$ cat src/rtl/calc_input_pkg.sv
// Channel map and default timing for the calculator front-end input conditioner.
package calc_input_pkg;

  localparam int CH_SEL1 = 0;
  localparam int CH_SEL2 = 1;
  localparam int CH_SEL3 = 2;
  localparam int CH_SEL4 = 3;
  localparam int CH_EQ   = 4;
  localparam int CH_DIV  = 5;
  localparam int CH_MUL  = 6;
  localparam int CH_SUB  = 7;
  localparam int CH_ADD  = 8;

  localparam int N_IN = CH_ADD + 1;

  // 10 ms, 500 ms and 200 ms at 100 MHz
  localparam int DEBOUNCE_CYCLES_DEF = 1_000_000;
  localparam int REPEAT_DELAY_DEF    = 50_000_000;
  localparam int REPEAT_PERIOD_DEF   = 20_000_000;

  localparam int TIMER_W = 27;

  localparam logic [N_IN-1:0] DIGIT_MASK =
    N_IN'((1 << CH_SEL1) | (1 << CH_SEL2) | (1 << CH_SEL3) | (1 << CH_SEL4));

endpackage

$ cat src/rtl/calc_input_conditioner_debounce_channel.sv
// One input channel: two-flop synchroniser, stability counter and debounced level.
module debounce_channel #(
  parameter int DEBOUNCE_CYCLES = calc_input_pkg::DEBOUNCE_CYCLES_DEF
) (
  input  logic clock_100Mhz,
  input  logic reset,
  input  logic raw,
  output logic clean,
  output logic rise,
  output logic fall
);

  localparam int CNT_W = $clog2(DEBOUNCE_CYCLES + 1);

  logic             meta_p0;
  logic             sync_p1;
  logic [CNT_W-1:0] cnt;
  logic             flip;

  always_ff @(posedge clock_100Mhz or posedge reset) begin
    if (reset) begin
      meta_p0 <= 1'b0;
      sync_p1 <= 1'b0;
    end else begin
      meta_p0 <= raw;
      sync_p1 <= meta_p0;
    end
  end

  // rise/fall announce the level change one cycle ahead of clean
  assign flip = (sync_p1 != clean) && (cnt == CNT_W'(DEBOUNCE_CYCLES - 1));
  assign rise = flip & ~clean;
  assign fall = flip & clean;

  always_ff @(posedge clock_100Mhz or posedge reset) begin
    if (reset) begin
      cnt   <= '0;
      clean <= 1'b0;
    end else if (sync_p1 == clean) begin
      cnt <= '0;
    end else if (flip) begin
      cnt   <= '0;
      clean <= ~clean;
    end else begin
      cnt <= cnt + CNT_W'(1);
    end
  end

endmodule

$ cat src/rtl/calc_input_conditioner.sv
// Debounces switches/buttons, queues one pulse per press (plus digit auto-repeat)
// and drains them lowest channel first, one per cycle.
module calc_input_conditioner #(
  parameter int N_IN                    = calc_input_pkg::N_IN,
  parameter int DEBOUNCE_CYCLES         = calc_input_pkg::DEBOUNCE_CYCLES_DEF,
  parameter int REPEAT_DELAY            = calc_input_pkg::REPEAT_DELAY_DEF,
  parameter int REPEAT_PERIOD           = calc_input_pkg::REPEAT_PERIOD_DEF,
  parameter logic [N_IN-1:0] REPEAT_MASK = calc_input_pkg::DIGIT_MASK
) (
  input  logic            clock_100Mhz,
  input  logic            reset,
  input  logic [N_IN-1:0] raw_in,
  output logic [N_IN-1:0] clean_level,
  output logic [N_IN-1:0] press_pulse,
  output logic [3:0]      press_index,
  output logic            any_active
);

  import calc_input_pkg::*;

  function automatic logic [N_IN-1:0] lowest_bit(input logic [N_IN-1:0] v);
    lowest_bit = v & (~v + {{(N_IN-1){1'b0}}, 1'b1});
  endfunction

  function automatic logic [3:0] onehot_index(input logic [N_IN-1:0] oh);
    onehot_index = '0;
    for (int i = 0; i < N_IN; i++) begin
      if (oh[i]) onehot_index = onehot_index | 4'(i);
    end
  endfunction

  logic [N_IN-1:0]    rise;
  logic [N_IN-1:0]    fall;
  logic [N_IN-1:0]    pending;
  logic [N_IN-1:0]    grant;
  logic [N_IN-1:0]    held_next;
  logic               held_chg;
  logic [N_IN-1:0]    rpt_fire;
  logic [TIMER_W-1:0] timer;
  logic [TIMER_W-1:0] timer_next;

  for (genvar g = 0; g < N_IN; g++) begin : g_ch
    debounce_channel #(
      .DEBOUNCE_CYCLES(DEBOUNCE_CYCLES)
    ) u_debounce (
      .clock_100Mhz(clock_100Mhz),
      .reset       (reset),
      .raw         (raw_in[g]),
      .clean       (clean_level[g]),
      .rise        (rise[g]),
      .fall        (fall[g])
    );
  end

  assign any_active = |clean_level;

  // Held set as it will be after this edge; any change restarts the repeat timer
  assign held_next = (clean_level ^ (rise | fall)) & REPEAT_MASK;
  assign held_chg  = |((rise | fall) & REPEAT_MASK);

  // After the first repeat the timer reloads so the next terminal count is one period away
  always_comb begin
    timer_next = '0;
    rpt_fire   = '0;
    if (held_next != '0 && !held_chg) begin
      if (timer == TIMER_W'(REPEAT_DELAY - 1))
        timer_next = TIMER_W'(REPEAT_DELAY - REPEAT_PERIOD);
      else
        timer_next = timer + TIMER_W'(1);
      if (timer_next == TIMER_W'(REPEAT_DELAY - 1))
        rpt_fire = lowest_bit(held_next);
    end
  end

  assign grant = lowest_bit(pending);

  always_ff @(posedge clock_100Mhz or posedge reset) begin
    if (reset) begin
      pending     <= '0;
      timer       <= '0;
      press_pulse <= '0;
      press_index <= '0;
    end else begin
      pending     <= (pending & ~grant) | rise | rpt_fire;
      timer       <= timer_next;
      press_pulse <= grant;
      press_index <= onehot_index(grant);
    end
  end

endmodule

$ cat config.mk
export PLATFORM = ihp-sg13g2
export DESIGN_NAME = calc_input_conditioner
export DESIGN_NICKNAME = d
export VERILOG_FILES = /design/src/rtl/calc_input_pkg.sv /design/src/rtl/calc_input_conditioner_debounce_channel.sv /design/src/rtl/calc_input_conditioner.sv
export SDC_FILE = /design/constraint.sdc
export NUM_CORES = 1
export LEC_CHECK = 0
export ABC_AREA = 1
export CORE_MARGIN = 20
export CORE_UTILIZATION = 42
export DETAILED_ROUTE_END_ITERATION = 7
export DONT_BUFFER_PORTS = 1
export PLACE_DENSITY = 0.66
export SYNTH_ARGS = -nofsm -noshare
export SYNTH_HDL_FRONTEND = slang
export SYNTH_HIERARCHICAL = 1
export SYNTH_SLANG_ARGS = --single-unit
$ cat constraint.sdc
create_clock -name clock_100Mhz -period 3.5 [get_ports clock_100Mhz]
set_clock_uncertainty 0.2 [all_clocks]
set_input_delay 0.35 -clock clock_100Mhz [delete_from_list [all_inputs] [get_ports clock_100Mhz]]
set_output_delay 0.35 -clock clock_100Mhz [all_outputs]
set_load 0.01 [all_outputs]
$ cat ihp-sg13g2_excerpts/config.mk
# From ihp-sg13g2/config.mk (excerpt)
# The design's config.mk overrides what is set with ?=.
export DONT_USE_CELLS += \
sg13g2_lgcp_1 \
sg13g2_sighold \
sg13g2_slgcp_1 \
sg13g2_dfrbp_2
export IO_PLACER_V ?= Metal2
export IO_PLACER_H ?= Metal3
export MIN_ROUTING_LAYER    ?= Metal2
export MAX_ROUTING_LAYER    ?= Metal5
$ cat ihp-sg13g2_excerpts/tech.lef
# From ihp-sg13g2/lef/sg13g2_tech.lef (excerpt)
LAYER Metal1
  TYPE ROUTING ;
  DIRECTION HORIZONTAL ;
  PITCH 0.42 ;
  WIDTH 0.16 ;
END Metal1
LAYER Metal2
  TYPE ROUTING ;
  DIRECTION VERTICAL ;
  PITCH 0.48 ;
  WIDTH 0.20 ;
END Metal2
LAYER Metal3
  TYPE ROUTING ;
  DIRECTION HORIZONTAL ;
  PITCH 0.42 ;
  WIDTH 0.20 ;
END Metal3
LAYER Metal4
  TYPE ROUTING ;
  DIRECTION VERTICAL ;
  PITCH 0.48 ;
  WIDTH 0.20 ;
END Metal4
LAYER Metal5
  TYPE ROUTING ;
  DIRECTION HORIZONTAL ;
  PITCH 0.42 ;
  WIDTH 0.20 ;
END Metal5
# From ihp-sg13g2/lef/sg13g2_stdcell.lef (excerpt)
SITE CoreSite
  CLASS CORE ;
  SIZE 0.48 BY 3.78 ;
END CoreSite
$ cat ihp-sg13g2_excerpts/setRC.tcl
# From ihp-sg13g2/setRC.tcl (excerpt)
# kohm/um and pF/um, for estimates until the routed wires are extracted.
set_layer_rc -layer Metal2 -resistance 2.53519E-03 -capacitance 1.69121E-04
set_layer_rc -layer Metal3 -resistance 1.54329E-03 -capacitance 1.82832E-04
set_layer_rc -layer Metal4 -resistance 6.31424E-04 -capacitance 1.66454E-04
set_layer_rc -layer Metal5 -resistance 6.84051E-04 -capacitance 8.57431E-05
set_wire_rc -signal -resistance 2.07259E-03 -capacitance 1.73072E-04
set_wire_rc -clock -resistance 2.48603E-03 -capacitance 1.44812E-04
$ cat ihp-sg13g2_excerpts/cells.lib
/* An excerpt, not the whole library; the values are those that the flow read. It holds, for a
   selection of cell families, the type with the most total area after synthesis (run 1). It also
   covers part of the worst setup path after layout (run 1). Some of that path's arcs have their
   delay table, with only the index points near the path's slews and loads. The other tables are
   samples, cut to their first index points. Other cells, attributes and tables are omitted. */
/* ihp-sg13g2/lib/sg13g2_stdcell_typ_1p20V_25C.lib */
library (sg13g2_stdcell_typ_1p20V_25C) {
  delay_model : table_lookup;
  capacitive_load_unit (1,pf);
  leakage_power_unit : "1pW";
  time_unit : "1ns";
  voltage_unit : "1V";
  input_threshold_pct_fall : 50;
  input_threshold_pct_rise : 50;
  nom_temperature : 25;
  nom_voltage : 1.2;
  output_threshold_pct_fall : 50;
  output_threshold_pct_rise : 50;
  slew_lower_threshold_pct_fall : 20;
  slew_lower_threshold_pct_rise : 20;
  slew_upper_threshold_pct_fall : 80;
  slew_upper_threshold_pct_rise : 80;
  operating_conditions (sg13g2_stdcell_typ_1p20V_25C) {
    process : 1;
    temperature : 25;
    voltage : 1.2;
  }
  power_lut_template (POWER_7x7ds1) {
    variable_1 : input_transition_time;
    variable_2 : total_output_net_capacitance;
  }
  lu_table_template (TIMING_DELAY_7x7ds1) {
    variable_1 : input_net_transition;
    variable_2 : total_output_net_capacitance;
  }
  power_lut_template (passive_POWER_7x1ds1) {
    variable_1 : input_transition_time;
  }
  cell (sg13g2_buf_1) {
    area : 7.2576;
    pin (X) {
      direction : "output";
      function : "A";
      max_capacitance : 0.3;
      timing () {
        related_pin : "A";
        timing_sense : positive_unate;
        timing_type : combinational;
        cell_fall (TIMING_DELAY_7x7ds1) {
          index_1 ("0.0966, 0.174");
          index_2 ("0.0234, 0.039, 0.0648");
          values ( \
            "0.142136, 0.177085, 0.234525", \
            "0.163464, 0.198522, 0.256115" \
          );
        }
      }
    }
    pin (A) {
      direction : "input";
      capacitance : 0.00226339;
      rise_capacitance : 0.00229273;
      fall_capacitance : 0.00223405;
    }
  }
  cell (sg13g2_dfrbpq_1) {
    area : 48.9888;
    cell_leakage_power : 510.516;
    pin (Q) {
      direction : "output";
      function : "IQ";
      max_capacitance : 0.3;
    }
    pin (CLK) {
      direction : "input";
      capacitance : 0.00276968;
      rise_capacitance : 0.00296935;
      fall_capacitance : 0.00253673;
      internal_power () {
        rise_power (passive_POWER_7x1ds1) {
          index_1 ("0.0186, 0.0966, 0.174");
          values ( \
            "0.0110468, 0.0106605, 0.0106869" \
          );
        }
      }
    }
    pin (D) {
      direction : "input";
      capacitance : 0.00141962;
      rise_capacitance : 0.00140953;
      fall_capacitance : 0.00142972;
    }
    pin (RESET_B) {
      direction : "input";
      capacitance : 0.00508666;
      rise_capacitance : 0.00509659;
      fall_capacitance : 0.00507838;
    }
    ff (IQ,IQN) {
      clear : "RESET_B'";
      clocked_on : "CLK";
      next_state : "D";
    }
  }
  cell (sg13g2_inv_1) {
    area : 5.4432;
    cell_leakage_power : 63.0032;
    pin (Y) {
      direction : "output";
      function : "!(A)";
      max_capacitance : 0.3;
    }
    pin (A) {
      direction : "input";
      capacitance : 0.00286745;
      rise_capacitance : 0.0029192;
      fall_capacitance : 0.00281571;
    }
  }
  cell (sg13g2_nand4_1) {
    area : 10.8864;
    pin (Y) {
      direction : "output";
      function : "!(A*B*C*D)";
      max_capacitance : 0.3;
      timing () {
        related_pin : "C";
        timing_sense : negative_unate;
        timing_type : combinational;
        cell_fall (TIMING_DELAY_7x7ds1) {
          index_1 ("0.0966, 0.174, 0.3294");
          index_2 ("0.001, 0.0234, 0.039");
          values ( \
            "0.10484, 0.287102, 0.410026", \
            "0.122763, 0.31317, 0.436788", \
            "0.149237, 0.359991, 0.487556" \
          );
        }
      }
    }
    pin (A) {
      direction : "input";
      capacitance : 0.00287103;
      rise_capacitance : 0.00290247;
      fall_capacitance : 0.00283958;
    }
    pin (B) {
      direction : "input";
      capacitance : 0.00301034;
      rise_capacitance : 0.00310698;
      fall_capacitance : 0.00291369;
    }
    pin (C) {
      direction : "input";
      capacitance : 0.00302907;
      rise_capacitance : 0.00313842;
      fall_capacitance : 0.00291972;
    }
    pin (D) {
      direction : "input";
      capacitance : 0.00299934;
      rise_capacitance : 0.00312127;
      fall_capacitance : 0.00287742;
    }
  }
  cell (sg13g2_nor2_1) {
    area : 7.2576;
    cell_leakage_power : 82.9235;
    pin (Y) {
      direction : "output";
      function : "!(A+B)";
      max_capacitance : 0.3;
      timing () {
        related_pin : "B";
        timing_sense : negative_unate;
        timing_type : combinational;
        cell_rise (TIMING_DELAY_7x7ds1) {
          index_1 ("0.0186, 0.0966");
          index_2 ("0.001, 0.0234, 0.039");
          values ( \
            "0.0354437, 0.167884, 0.257977", \
            "0.0583183, 0.203188, 0.293381" \
          );
        }
      }
      internal_power () {
        related_pin : "B";
        rise_power (POWER_7x7ds1) {
          index_1 ("0.0186, 0.0966, 0.174");
          index_2 ("0.001, 0.0234, 0.039");
          values ( \
            "0.00214703, 0.00254861, 0.00255102", \
            "0.00206685, 0.00230515, 0.00233929", \
            "0.00221496, 0.00228389, 0.00230219" \
          );
        }
      }
    }
    pin (A) {
      direction : "input";
      capacitance : 0.00304068;
      rise_capacitance : 0.00301218;
      fall_capacitance : 0.00306918;
    }
    pin (B) {
      direction : "input";
      capacitance : 0.00291906;
      rise_capacitance : 0.00299277;
      fall_capacitance : 0.00284534;
    }
  }
  cell (sg13g2_xnor2_1) {
    area : 14.5152;
    pin (Y) {
      direction : "output";
      function : "!(A^B)";
      max_capacitance : 0.3;
      timing () {
        related_pin : "B";
        timing_sense : non_unate;
        timing_type : combinational;
        cell_rise (TIMING_DELAY_7x7ds1) {
          index_1 ("0.0186, 0.0966");
          index_2 ("0.001, 0.0234, 0.039");
          values ( \
            "0.04714, 0.18021, 0.270233", \
            "0.0754391, 0.216223, 0.306536" \
          );
        }
      }
    }
    pin (A) {
      direction : "input";
      capacitance : 0.00562179;
      rise_capacitance : 0.00565498;
      fall_capacitance : 0.0055886;
    }
    pin (B) {
      direction : "input";
      capacitance : 0.00508831;
      rise_capacitance : 0.00510961;
      fall_capacitance : 0.00506701;
    }
  }
}
After elaboration in Yosys (flattened, before gate mapping)
Index checks and enable logic that the tools add are counted.
{ "totals": {"register_bits": 256, "input_bits": 11, "wordCells": 176} }
{ "classes": {"add_sub_neg": 12, "n_eq_ne": 29, "n_mux": 31, "bitwise_logic": 41, "n_reduce_logical": 23} }
{ "op_table": {"columns": ["op", "n"], "rows": [
  ["20-bit two-way mux", 18],
  ["20-bit by 1-bit adder with 20-bit output, second input constant", 9],
  ["20-bit == test, second input constant", 9],
  ["27-bit two-way mux", 3],
  ["27-bit by 26-bit == test with 1-bit output, second input constant", 2],
  ["27-bit by 1-bit adder with 27-bit output, second input constant", 1],
  ["9-bit by 1-bit adder with 9-bit output, second input constant", 2],
  ["9-bit AND", 2],
  ["9-bit two-way mux", 2],
  ["1-bit inverter", 18],
  ["9-bit inverter", 2],
  ["9-bit bitwise OR", 2],
  ["2-bit AND reduction", 9],
  ["1-bit AND", 13],
  ["3-bit two-way mux", 4],
  ["1-bit logical AND", 10],
  ["4-bit by 9-bit AND with 9-bit output", 1],
  ["1-bit == test", 9],
  ["1-bit inequality test", 9],
  ["4-bit inverter with 9-bit output", 1],
  ["9-bit nonzero test", 1],
  ["9-bit OR reduction", 1],
  ["2-bit two-way mux", 2],
  ["4-bit two-way mux", 1],
  ["other kinds (5)", 5]
]} }

Longest topological paths before layout
Gate-level depths: netlist (run 1).
{ "logic_depth": {"ltp_word": 12, "ltp_mapped": 17} }

Hierarchy
Netlist (run 1), hierarchy kept.
{ "by_module_without_submodules": {"columns": ["mod", "instances", "cells_each", "area_each_um2", "seq_area_each_um2"], "rows": [
  ["debounce_channel", 9, 117, 1888.8, 1126.7],
  ["calc_input_conditioner", 1, 271, 4240.3, 2351.5]
]} }

Worst setup path before layout (run 1)
Ideal clock, no wire load.
{ "synth_path": {"path_kind": "reg2reg", "from": "register g_ch[0].u_debounce.clean", "to": "register timer[11]", "t_arrival_ns": 1.602, "required_time_ns": 3.176, "setup_slack_ns": 1.574, "stages_incl_launch_ff": 13, "n_path_buf": 1, "cell_sequence": "dfrbpq_1 xor2_1 nand4_1 nor2_1 inv_1 nor2_1 nor2_1 xnor2_1 nor4_1 nor2_1 inv_1 buf_1 nor2_1"} }
{ "synth_between": {"elab_chain_cells": 8, "word_cells_on_any_way": 12, "classes_between": "eq/ne (1); mux (1); bitwise (5); reduce/logical (5)"} }
{ "synth_lines": {"columns": ["item", "line", "text"], "rows": [
  ["start, declared", "calc_input_conditioner_debounce_channel.sv:8", "output logic clean,"],
  ["start signal, assigned", "calc_input_conditioner_debounce_channel.sv:43", "clean <= ~clean;"],
  ["1-bit inequality test", "calc_input_conditioner_debounce_channel.sv:31", "assign flip = (sync_p1 != clean) && (cnt == CNT_W'(DEBOUNCE_CYCLES - 1));"],
  ["1-bit logical AND", "calc_input_conditioner_debounce_channel.sv:31", null],
  ["1-bit AND (*)", "calc_input_conditioner_debounce_channel.sv:32", "assign rise = flip & ~clean;"],
  ["net rise[0]", "calc_input_conditioner.sv:32", "logic [N_IN-1:0] rise;"],
  ["4-bit bitwise OR (*)", "calc_input_conditioner.sv:58, calc_input_conditioner.sv:59", null],
  ["4-bit XOR or 4-bit OR reduction (tied branches)", "calc_input_conditioner.sv:58, calc_input_conditioner.sv:59", null],
  ["9-bit nonzero test or 1-bit zero test (tied branches)", "calc_input_conditioner.sv:65", "if (held_next != '0 && !held_chg) begin"],
  ["1-bit logical AND (*)", "calc_input_conditioner.sv:65", null],
  ["27-bit two-way mux (*)", "calc_input_conditioner.sv:65", null],
  ["net timer_next[11]", "calc_input_conditioner.sv:40", "logic [TIMER_W-1:0] timer_next;"],
  ["end signal, assigned", "calc_input_conditioner.sv:85", "timer <= timer_next;"],
  ["end, declared", "calc_input_conditioner.sv:39", "logic [TIMER_W-1:0] timer;"]
]} }
Mark *: on every way through the listed nets, which the timed path passes. The rest lies on a longest branch.
A chain may end at the register's enable or synchronous reset.

Worst setup path in the final report (run 1)
{ "layout_path": {"from": "register g_ch[1].u_debounce.clean", "to": "register timer[2]"} }
{ "layout_between": {"elab_chain_cells": 8, "word_cells_on_any_way": 12, "classes_between": "eq/ne (1); mux (1); bitwise (5); reduce/logical (5)"} }
{ "layout_lines": {"columns": ["item", "line"], "rows": [
  ["start, declared", "calc_input_conditioner_debounce_channel.sv:8"],
  ["start signal, assigned", "calc_input_conditioner_debounce_channel.sv:43"],
  ["1-bit inequality test", "calc_input_conditioner_debounce_channel.sv:31"],
  ["1-bit logical AND", "calc_input_conditioner_debounce_channel.sv:31"],
  ["1-bit AND (*)", "calc_input_conditioner_debounce_channel.sv:32"],
  ["net rise[1]", "calc_input_conditioner.sv:32"],
  ["4-bit bitwise OR (*)", "calc_input_conditioner.sv:58, calc_input_conditioner.sv:59"],
  ["4-bit XOR or 4-bit OR reduction (tied branches)", "calc_input_conditioner.sv:58, calc_input_conditioner.sv:59"],
  ["9-bit nonzero test or 1-bit zero test (tied branches)", "calc_input_conditioner.sv:65"],
  ["1-bit logical AND (*)", "calc_input_conditioner.sv:65"],
  ["27-bit two-way mux (*)", "calc_input_conditioner.sv:65"],
  ["net timer_next[2]", "calc_input_conditioner.sv:40"]
]} }
Marked as above.

The excerpt's cells in the synthesized netlist (run 1)
{ "synth_cell_usage": {"columns": ["cell", "n", "total_area_um2"], "rows": [
  ["dfrbpq_1", 255, 12492.1],
  ["nor2_1", 272, 1974.1],
  ["inv_1", 236, 1284.6],
  ["nand4_1", 30, 326.6],
  ["xnor2_1", 9, 130.6],
  ["buf_1", 11, 79.8],
  ["other types (19)", 511, 4951.5],
  ["total", 1324, 21239.4]
]} }

Cell delays on the worst setup path of the routed design (run 1)
Extracted parasitics: loads include the wires, and delays are computed at the effective capacitance, not at the whole load.
{ "layout_path_start": {"path_kind": "reg2reg", "launch_clock_arrival_ns": 0.2908} }
{ "layout_path_arcs": {"columns": ["cell", "arc", "edge_in_out", "input_wire_delay_ns", "input_transition_ns", "fanout", "load_pF", "arc_delay_ns"], "rows": [
  ["dfrbpq_1", "CLK to Q", "rise to rise", 0.0000, 0.0237, 7, 0.0590, 0.3225],
  ["xor2_1", "B to X", "rise to rise", 0.0003, 0.2428, 3, 0.0145, 0.2200],
  ["nand4_1", "C to Y", "rise to fall", 0.0002, 0.1553, 1, 0.0038, 0.1424],
  ["nor2_1", "B to Y", "fall to rise", 0.0000, 0.0964, 3, 0.0172, 0.1630],
  ["inv_1", "A to Y", "rise to fall", 0.0002, 0.1624, 2, 0.0073, 0.0764],
  ["nor2_1", "B to Y", "fall to rise", 0.0000, 0.0529, 2, 0.0085, 0.0918],
  ["nor2_1", "A to Y", "rise to fall", 0.0000, 0.1011, 2, 0.0109, 0.0845],
  ["xnor2_1", "B to Y", "fall to rise", 0.0001, 0.0573, 2, 0.0076, 0.1015],
  ["nor4_1", "C to Y", "rise to fall", 0.0001, 0.1108, 1, 0.0041, 0.0724],
  ["nor2_1", "B to Y", "fall to rise", 0.0000, 0.0733, 7, 0.0374, 0.2730],
  ["inv_1", "A to Y", "rise to fall", 0.0004, 0.3171, 6, 0.0281, 0.2154],
  ["buf_1", "A to X", "fall to fall", 0.0006, 0.1530, 7, 0.0374, 0.1884],
  ["buf_1", "A to X", "fall to fall", 0.0013, 0.1219, 8, 0.0340, 0.1725],
  ["nor3_1", "C to Y", "fall to rise", 0.0006, 0.1113, 1, 0.0036, 0.1073]
]} }
{ "layout_capture": {"t_arrival_ns": 2.5259, "required_time_ns": 3.4480, "setup_slack_ns": 0.9220} }

==> results of run 1 <==
## placed cells by master (no fill, tap or decap), types with 12 or more instances in the layout
cell type and count:
dlygate4sd3_1 17, o21ai_1 20, nand4_1 30, a21oi_1 19, nand3_1 39, nor3_1 163
nor3_2 38, buf_1 44, inv_1 237, and2_1 22, nor2b_1 12, nor2_1 272
nand2_1 111, buf_16 32, nand2_2 13, dfrbpq_1 255, xor2_1 22, nor4_1 24
## stage by stage
step | instance area (um^2) | power, mW
floorplan | 21200 | 4.08
global placement | 21400 | 4.11
detailed placement | 21400 | 4.11
CTS | 23400 | 6.46
global route | 23400 | 6.57
finish | 23400 | 6.41
## layer usage
layer	share of wire	track usage	wire length [um]
Metal5	0.0011	0	35
Metal3	0.43	0.0954	13300
Metal4	0.011	0	343
Metal2	0.56	0.147	17100
## layout make-up
| class | instances | share of cell area |
|---|---|---|
| Clock buffer | 41 | 0.0712 |
| Clock inverter | 1 | 0.000233 |
| Inverter | 237 | 0.0553 |
| Multi-Input combinational cell | 815 | 0.313 |
| Sequential cell | 255 | 0.535 |
| Timing Repair Buffer | 61 | 0.0255 |
## state kept, by name, indices dropped and copies added (netlist names)
| name | cells |
|---|---|
| g_ch.u_debounce/meta_p0 | 9 |
| pending | 9 |
| g_ch.u_debounce/cnt | 180 |
| g_ch.u_debounce/sync_p1 | 9 |
| g_ch.u_debounce/clean | 9 |
| timer | 27 |
| press_index | 4 |
| press_pulse | 8 |
## worst min path at each step
| stage | startpoint | to | slack (ns) | cells after the start |
|---|---|---|---|---|
| 2_1_floorplan | g_ch[0].u_debounce/meta_p0 | g_ch[0].u_debounce/sync_p1 | -0.02 | 0 |
| 3_3_place_gp | g_ch[0].u_debounce/meta_p0 | g_ch[0].u_debounce/sync_p1 | -0.02 | 0 |
| 3_5_place_dp | g_ch[0].u_debounce/meta_p0 | g_ch[0].u_debounce/sync_p1 | -0.02 | 0 |
| 4_1_cts | g_ch[1].u_debounce/meta_p0 | g_ch[1].u_debounce/sync_p1 | 0.002 | 0 |
| 5_1_grt | g_ch[1].u_debounce/meta_p0 | g_ch[1].u_debounce/sync_p1 | 0.002 | 0 |
| 6_report | g_ch[1].u_debounce/meta_p0 | g_ch[1].u_debounce/sync_p1 | 0.005 | 0 |
## power by group through the flow
stage          clock (mW)  sequential, mW  combinational, mW
2_1_floorplan           0            4.01             0.0640
3_3_place_gp            0            4.01             0.0917
3_5_place_dp            0            4.01             0.0932
4_1_cts              2.37            3.98              0.105
5_1_grt              2.47            3.98              0.117
6_report             2.33            3.98              0.103
==> run metrics, run 1 <==
WP depth 13; worst hold path type register to register; initial antenna violation count 0; clock root cell buf_8; Layout fillers 2789; Setup violations, final 0; crit path launch g_ch[1].u_debounce/clean; Worst slew margin 0.856; Initial Util 0.431; Worst Setup EP timer[2]; largest net degree at the start of global routing 11; Worst EP arrival 2.53 ns; num rows 58; Setup Total Neg Slack 0 ns; clock power share 0.363; Pins Over Slew Limit 0; Setup Fix Bufs, Post-CTS 0; WP data required 3.45 ns; status finished, final reports clean; footprint of the multi-input gates 7320 um^2; Mapped Avg Cell Area 16.1 um^2; post-DP HPWL 22.5 mm; WL final 30.8 mm; net count of the mapped netlist 1330; via count 8544; Leak Pwr 1730 nW; max-fanout violation count 0; tapcells inserted 0; final core utilization 0.475; Buf/Inv on CP 4; Syn Std Cell Area 21200 um^2; die area 70000 um^2; Cell Pwr Density 274 nW/um^2; Hold Buf Count CTS 17; DR pass1 iterations 4; RSZ-0062 raised after global routing no; Post-Syn Instances 1319; hold slack 0.00542 ns; fin crit period 2.58 ns; RR Startpoint g_ch[1].u_debounce/clean; combinational power share 0.016; switching share of power 0.139; post-route clock period utilization 0.737; fin nets 1422; Storage cell area 12500 um^2; routed vias/inst 6.06; Max Fclk 388 MHz; GRT Total Usage 0.0594; RR Endpoint timer[2]; kind of critical path register to register; Slew @ Worst Pin 0.360 ns; CP Capture Type register; crit path max-delay cell type dfrbpq_1; crit-path max FO 8; DRC Markers 0; IO Count 34; die height 265 um; max cap viols 0; YS warnings 12; Post-CTS Resized 0; synth-to-layout area growth 10.2%; setup ws final 0.922 ns; Cell Chain, Critical Path xor2_1 -> nand4_1 -> nor2_1 -> inv_1 -> nor2_1 -> nor2_1 -> xnor2_1 -> nor4_1 -> nor2_1 -> inv_1 -> buf_1 -> buf_1 -> nor3_1; port bufs 0; TritonCTS clock tree done; routed len/inst 21.8 um; CP top delay family simple AND/OR/NAND/NOR gates; CTS H-tree depth 3; Seq pwr share 0.621; Crit path largest cell delay 0.32 ns; first-pass GRT wire length 51.6 mm; clk buf depth 3; share of cells above drive strength 1 0.0752; pre-CTS setup slack 0.967 ns; total CTS buffers 41; number of global-route vias before repair 8725; Critical Path Most Common Cell nor2_1; Reg clk slew, reported paths 0.02 ns; CTS sink count 255; Switch Pwr 0.892 mW; VDD IR max 5.43 mV; CP Launch Type register; count of non-filler cells in the finished layout 1410; reg2reg path depth 13; Clk Latency, worst-skew pair 0.29 ns; Ant. Diodes 0; DR iter-0 viols 319; Final Hold Vio Count 0; grt ovf 0; dpl cells 1351; number of nets with antenna violations after routing 0; gpl congestion 0.477; CORE AREA 49100 um^2; die width 265 um; reg2reg setup slack 0.92 ns; Int Pwr 5.52 mW
(Power assumes the default switching activity.)
==> inputs of run 2 (changes only) <==
- clock period: 3.5 -> 2.49 ns (I/O delays scaled with it)
==> run metrics, run 2 (synthesized netlist as in run 1, its figures left out) <==
tapcells inserted 0 (unchanged); Design Area, Final 23400 um^2 (+0.26%); Switch Pwr 1.25 mW (+40%); routed len/inst 21.2 um (-2.7%); reg2reg setup slack 0.30 ns (-0.62 ns); hold slack -0.00135 ns (-0.00677 ns); via count 8349 (-2.3%); CTS H-tree depth 3 (unchanged); DR iter-0 viols 266 (-17%); Cell Pwr Density 385 nW/um^2 (+40%); initial antenna violation count 0 (unchanged); GRT Total Usage 0.0584 (-0.000933); CP Capture Type register; total CTS buffers 41 (unchanged); clock power share 0.362 (about the same); combinational power share 0.016 (about the same); max-fanout violation count 0 (unchanged); grt ovf 0 (unchanged); WL final 30.1 mm (-2.2%); post-route clock period utilization 0.880 (+0.143); IO Count 34 (unchanged); largest registers g_ch.u_debounce/cnt (180), timer (27); Max Fclk 456 MHz (+18%); Seq pwr share 0.622 (about the same); footprint of the multi-input gates 7320 um^2 (unchanged); commonest cells after routing, fill and taps aside nor2_1, dfrbpq_1, inv_1; TritonCTS clock tree done; VDD IR max 4.33 mV (-20%); port bufs 0 (unchanged); Final Hold Vio Count 4 (+4); Leak Pwr 1720 nW (-0.81%); final core utilization 0.477 (+0.00122); num rows 58 (unchanged); Setup Total Neg Slack 0 ns (unchanged); placed cell areas 21500 um^2 (+0.20%); Worst EP arrival 2.16 ns (-0.37 ns); Pins Over Slew Limit 0 (unchanged); Ant. Diodes 0 (unchanged); DR pass1 iterations 4 (unchanged); Setup Fix Bufs, Post-CTS 0 (unchanged); DRC Markers 0 (unchanged); WP data required 2.46 ns (-0.99 ns); post-DP HPWL 22.2 mm (-1.3%); Clk Latency, worst-skew pair 0.29 ns (about the same); Int Pwr 7.76 mW (+41%); worst hold path type primary input to asynchronous set/reset pin; fin nets 1429 (+0.49%); RR Startpoint timer[0]; max reg flops 180 (unchanged); synth-to-layout area growth 10.5%; RR Endpoint pending[2]; number of global-route vias before repair 8820 (+1.1%); die area 70000 um^2 (unchanged); crit-path max FO 5 (-3); RSZ-0062 raised after global routing no; Layout fillers 2825 (+1.3%); kind of critical path register to register; Slew @ Worst Pin 0.338 ns (-0.0228 ns); die width 265 um (unchanged); number of nets with antenna violations after routing 0 (unchanged); die height 265 um (unchanged); reg2reg path depth 13 (unchanged); fin crit period 2.19 ns (-0.387 ns); switching share of power 0.139 (-0.000551); routed vias/inst 5.89 (-2.8%); Initial Util 0.431 (unchanged); failing checks hold timing; largest net degree at the start of global routing 9 (-2); Worst slew margin 0.865 (+0.00908); clk buf depth 3 (unchanged); Storage cell area 12500 um^2 (unchanged); gpl congestion 0.471 (-1.2%); clock root cell buf_8; most flop-heavy register g_ch.u_debounce/cnt; Reg clk slew, reported paths 0.03 ns (about the same); CORE AREA 49100 um^2 (unchanged); first-pass GRT wire length 50.5 mm (-2.1%); Setup violations, final 0 (unchanged); CTS sink count 255 (unchanged); commonest non-fill, non-tap cell in the layout nor2_1; status complete, but fails checks; share of cells above drive strength 1 0.0748 (-0.000371); max cap viols 0 (unchanged); CP Launch Type register
[run 2: stage by stage]
stage / power [mW] / worst slack (ns) / instances / hold slack [ns]
final: 9.01 / 0.299 / 1417 / -0.00135
after detailed placement: 5.77 / 0.313 / 1357 / -0.0155
after CTS: 9.07 / 0.304 / 1417 / 0.00573
after global routing: 9.23 / 0.0585 / 1417 / 0.0129
after global placement: 5.77 / 0.358 / 1357 / -0.0156
after floorplan: 5.73 / 0.564 / 1319 / -0.0164
[run 2: worst max-delay path, stage by stage (launching register included)]
cell and delay [ns]:
dfrbpq_1 0.21, nand2_2 0.09, nor2_2 0.08, nand4_1 0.23
nor3_2 0.14, nand4_1 0.23, nor3_2 0.21, nand4_1 0.23
inv_2 0.06, nand3_1 0.07, nand2_1 0.06, nor2b_2 0.13
nand3_1 0.09, nand2_1 0.04
[run 2: final cells by class]
| class | instances | area share |
|---|---|---|
| inverter | 237 | 0.0551 |
| clock buffer | 41 | 0.0710 |
| sequential | 255 | 0.533 |
| timing repair buffer | 68 | 0.0280 |
| multi-input combinational | 815 | 0.312 |
| clock inverter | 1 | 0.000232 |
[run 2: layer usage]
metal	vias up	wire length [um]	global-route usage
Metal1	4611	-	-
Metal2	3692	16400	0.141
Metal3	46	13400	0.0970
Metal4	0	316	0.000310
Metal5	-	0	0
[run 2: worst max-delay path by stage]
stage,startpoint,endpoint,slack [ns],cells past startpoint
detailed placement,timer[0],pending[2],0.31,13
global route,timer[0],pending[3],0.06,13
global placement,timer[0],pending[3],0.36,13
CTS,timer[0],pending[2],0.30,13
floorplan,g_ch[0].u_debounce/clean,timer[11],0.56,12
finish,timer[0],pending[2],0.30,13
[run 2: power by group through the flow]
stage          Clock (mW)  Combinational, mW  Sequential (mW)
3_3_place_gp            0              0.129             5.64
4_1_cts              3.32              0.151             5.60
6_report             3.26              0.147             5.60
3_5_place_dp            0              0.130             5.64
5_1_grt              3.47              0.167             5.60
2_1_floorplan           0             0.0899             5.64
[run 2: repair_timing]
item,CTS,global route
endpoints found under the hold margin,28,0
hold buffers,18,0
resized for setup,0,0
==> inputs of run 3 (changes only) <==
--- a/config.mk
+++ b/config.mk
@@ -7,4 +7,5 @@
 export LEC_CHECK = 0
 export ABC_AREA = 1
+export CAP_MARGIN = 40
 export CORE_MARGIN = 20
 export CORE_UTILIZATION = 42
==> constraint.sdc (replaced) <==
create_clock -name clock_100Mhz -period 2.49 [get_ports clock_100Mhz]
set_clock_uncertainty 0.2 [all_clocks]
set_input_delay 0.498 -clock clock_100Mhz [delete_from_list [all_inputs] [get_ports clock_100Mhz]]
set_output_delay 0.498 -clock clock_100Mhz [all_outputs]
set_load 0.01 [all_outputs]
==> run metrics, run 3 (synthesized netlist as in run 1, its figures left out) <==
status finished, final reports clean; die height 265 um (unchanged); number of nets with antenna violations after routing 0 (unchanged); DR iter-0 viols 271 (+1.9%); Leak Pwr 1720 nW (+0.16%); Worst slew margin 0.872 (+0.00637); WP depth 14 (+1); Pins Over Slew Limit 0 (unchanged); Max Fclk 454 MHz (-0.46%); gpl congestion 0.471 (about the same); Setup Fix Bufs, Post-CTS 0 (unchanged); Buf/Inv on CP 1 (unchanged); max reg flops 180 (unchanged); largest net degree at the start of global routing 11 (+2); crit-path max FO 5 (unchanged); grt ovf 0 (unchanged); Setup Total Neg Slack 0 ns (unchanged); CP top delay family simple AND/OR/NAND/NOR gates; Cell Pwr Density 386 nW/um^2 (+0.27%); via count 8379 (+0.36%); Cell Chain, Critical Path nand2_2 -> nor2_2 -> nand4_1 -> nor3_2 -> nand4_1 -> nor3_2 -> nand2_2 -> inv_1 -> nand2_2 -> a21oi_2 -> nand3_1 -> nor2_2 -> nand3_1 -> nand2_1; max-fanout violation count 0 (unchanged); CP Capture Type register; post-DP HPWL 22.3 mm (+0.44%); placed cell areas 21500 um^2 (+0.14%); Critical Path Most Common Cell nand2_2; routed len/inst 21.2 um (about the same); worst hold path type register to register; number of global-route vias before repair 8728 (-1.0%); initial antenna violation count 0 (unchanged); IO Count 34 (unchanged); fin nets 1429 (unchanged); max cap viols 0 (unchanged); CTS H-tree depth 3 (unchanged); clock root cell buf_8; clock power share 0.363 (about the same); Design Area, Final 23400 um^2 (-0.15%); combinational power share 0.016 (about the same); clk buf depth 3 (unchanged); die width 265 um (unchanged); switching share of power 0.140 (+0.00124); RSZ-0062 raised after global routing no; Worst Hold Depth 0; most flop-heavy register g_ch.u_debounce/cnt; GRT Total Usage 0.0585 (+0.0000686); VDD IR max 15.1 mV (+250%); reg2reg path depth 14 (+1); Post-CTS Resized 0 (unchanged); fin crit period 2.20 ns (+0.0100 ns); Switch Pwr 1.26 mW (+1.0%); DR pass1 iterations 4 (unchanged); WL final 30.0 mm (about the same); Reg clk slew, reported paths 0.02 ns (about the same); Seq pwr share 0.621 (about the same); TritonCTS clock tree done; share of cells above drive strength 1 0.0748 (unchanged); routed vias/inst 5.91 (+0.36%); Int Pwr 7.76 mW (about the same); commonest cells after routing, fill and taps aside nor2_1, dfrbpq_1, inv_1; crit path max-delay cell type nand4_1; Hold Buf Count CTS 8 (-10); Crit path largest cell delay 0.23 ns (about the same); largest registers g_ch.u_debounce/cnt (180), timer (27); num rows 58 (unchanged); Ant. Diodes 0 (unchanged); port bufs 0 (unchanged); commonest non-fill, non-tap cell in the layout nor2_1; CORE AREA 49100 um^2 (unchanged); synth-to-layout area growth 10.4%; kind of critical path register to register; Slew @ Worst Pin 0.322 ns (-0.0160 ns); DRC Markers 0 (unchanged); Initial Util 0.431 (unchanged); post-route clock period utilization 0.884 (+0.00403); first-pass GRT wire length 50.5 mm (about the same); CTS sink count 255 (unchanged); Setup violations, final 0 (unchanged); total CTS buffers 41 (unchanged); Final Hold Vio Count 0 (-4); Worst EP arrival 2.17 ns (about the same); tapcells inserted 0 (unchanged); Clk Latency, worst-skew pair 0.29 ns (about the same); die area 70000 um^2 (unchanged); CP Launch Type register; Layout fillers 2829 (+0.14%); WP data required 2.46 ns (about the same)
-- run 3: cell types whose count changed in the layout (fill, tap and decap cells not counted), sizes merged --
cell,delta
buf,+4
dlygate4sd3,-4
-- run 3: stage by stage --
step	utilization	power, mW	instances	hold slack [ns]	worst slack [ns]
after floorplan	-	5.73	1319	-0.0164	0.564
after global routing	0.476	9.25	1417	0.00174	0.0251
after global placement	0.437	5.77	1361	-0.0159	0.359
after CTS	0.474	9.07	1411	0.00138	0.307
after detailed placement	0.437	5.77	1361	-0.0158	0.311
final	0.476	9.02	1417	0.00418	0.289
-- run 3: final cells by class --
type	count	area (um^2)	area share
repair buffers	68	621	0.0265
multi-input cells	815	7320	0.313
flip-flops and latches	255	12500	0.534
inverters	237	1290	0.0552
clock buffers	41	1660	0.0711
clock inverters	1	5.44	0.000233
-- run 3: power by group through the flow --
stage	Combinational (mW)	Clock, mW	Sequential [mW]
global route	0.162	3.48	5.60
finish	0.142	3.28	5.60
CTS	0.140	3.34	5.60
global placement	0.130	0	5.64
detailed placement	0.131	0	5.64
floorplan	0.0899	0	5.64
-- run 3: layer usage --
metal   track usage  vias to the layer above  wire length [um]
Metal1            -                     4614                 -
Metal2        0.143                     3683             16300
Metal3       0.0955                       82             13300
Metal4            0                        0               429
Metal5            0                        -                 0
-- run 3: path summary, 6_finish.rpt --
kind | start | to | slack, ns
setup / recovery | timer[0] | pending[2] | 0.29
hold / removal | g_ch[1].u_debounce/meta_p0 | g_ch[1].u_debounce/sync_p1 | 0.004
setup reg to reg | timer[0] | pending[2] | 0.29
hold reg to reg | g_ch[1].u_debounce/meta_p0 | g_ch[1].u_debounce/sync_p1 | 0.004
max in group asynchronous | reset | press_index[0] | 1.30
min in group asynchronous | reset | g_ch[5].u_debounce/cnt[8] | 0.17
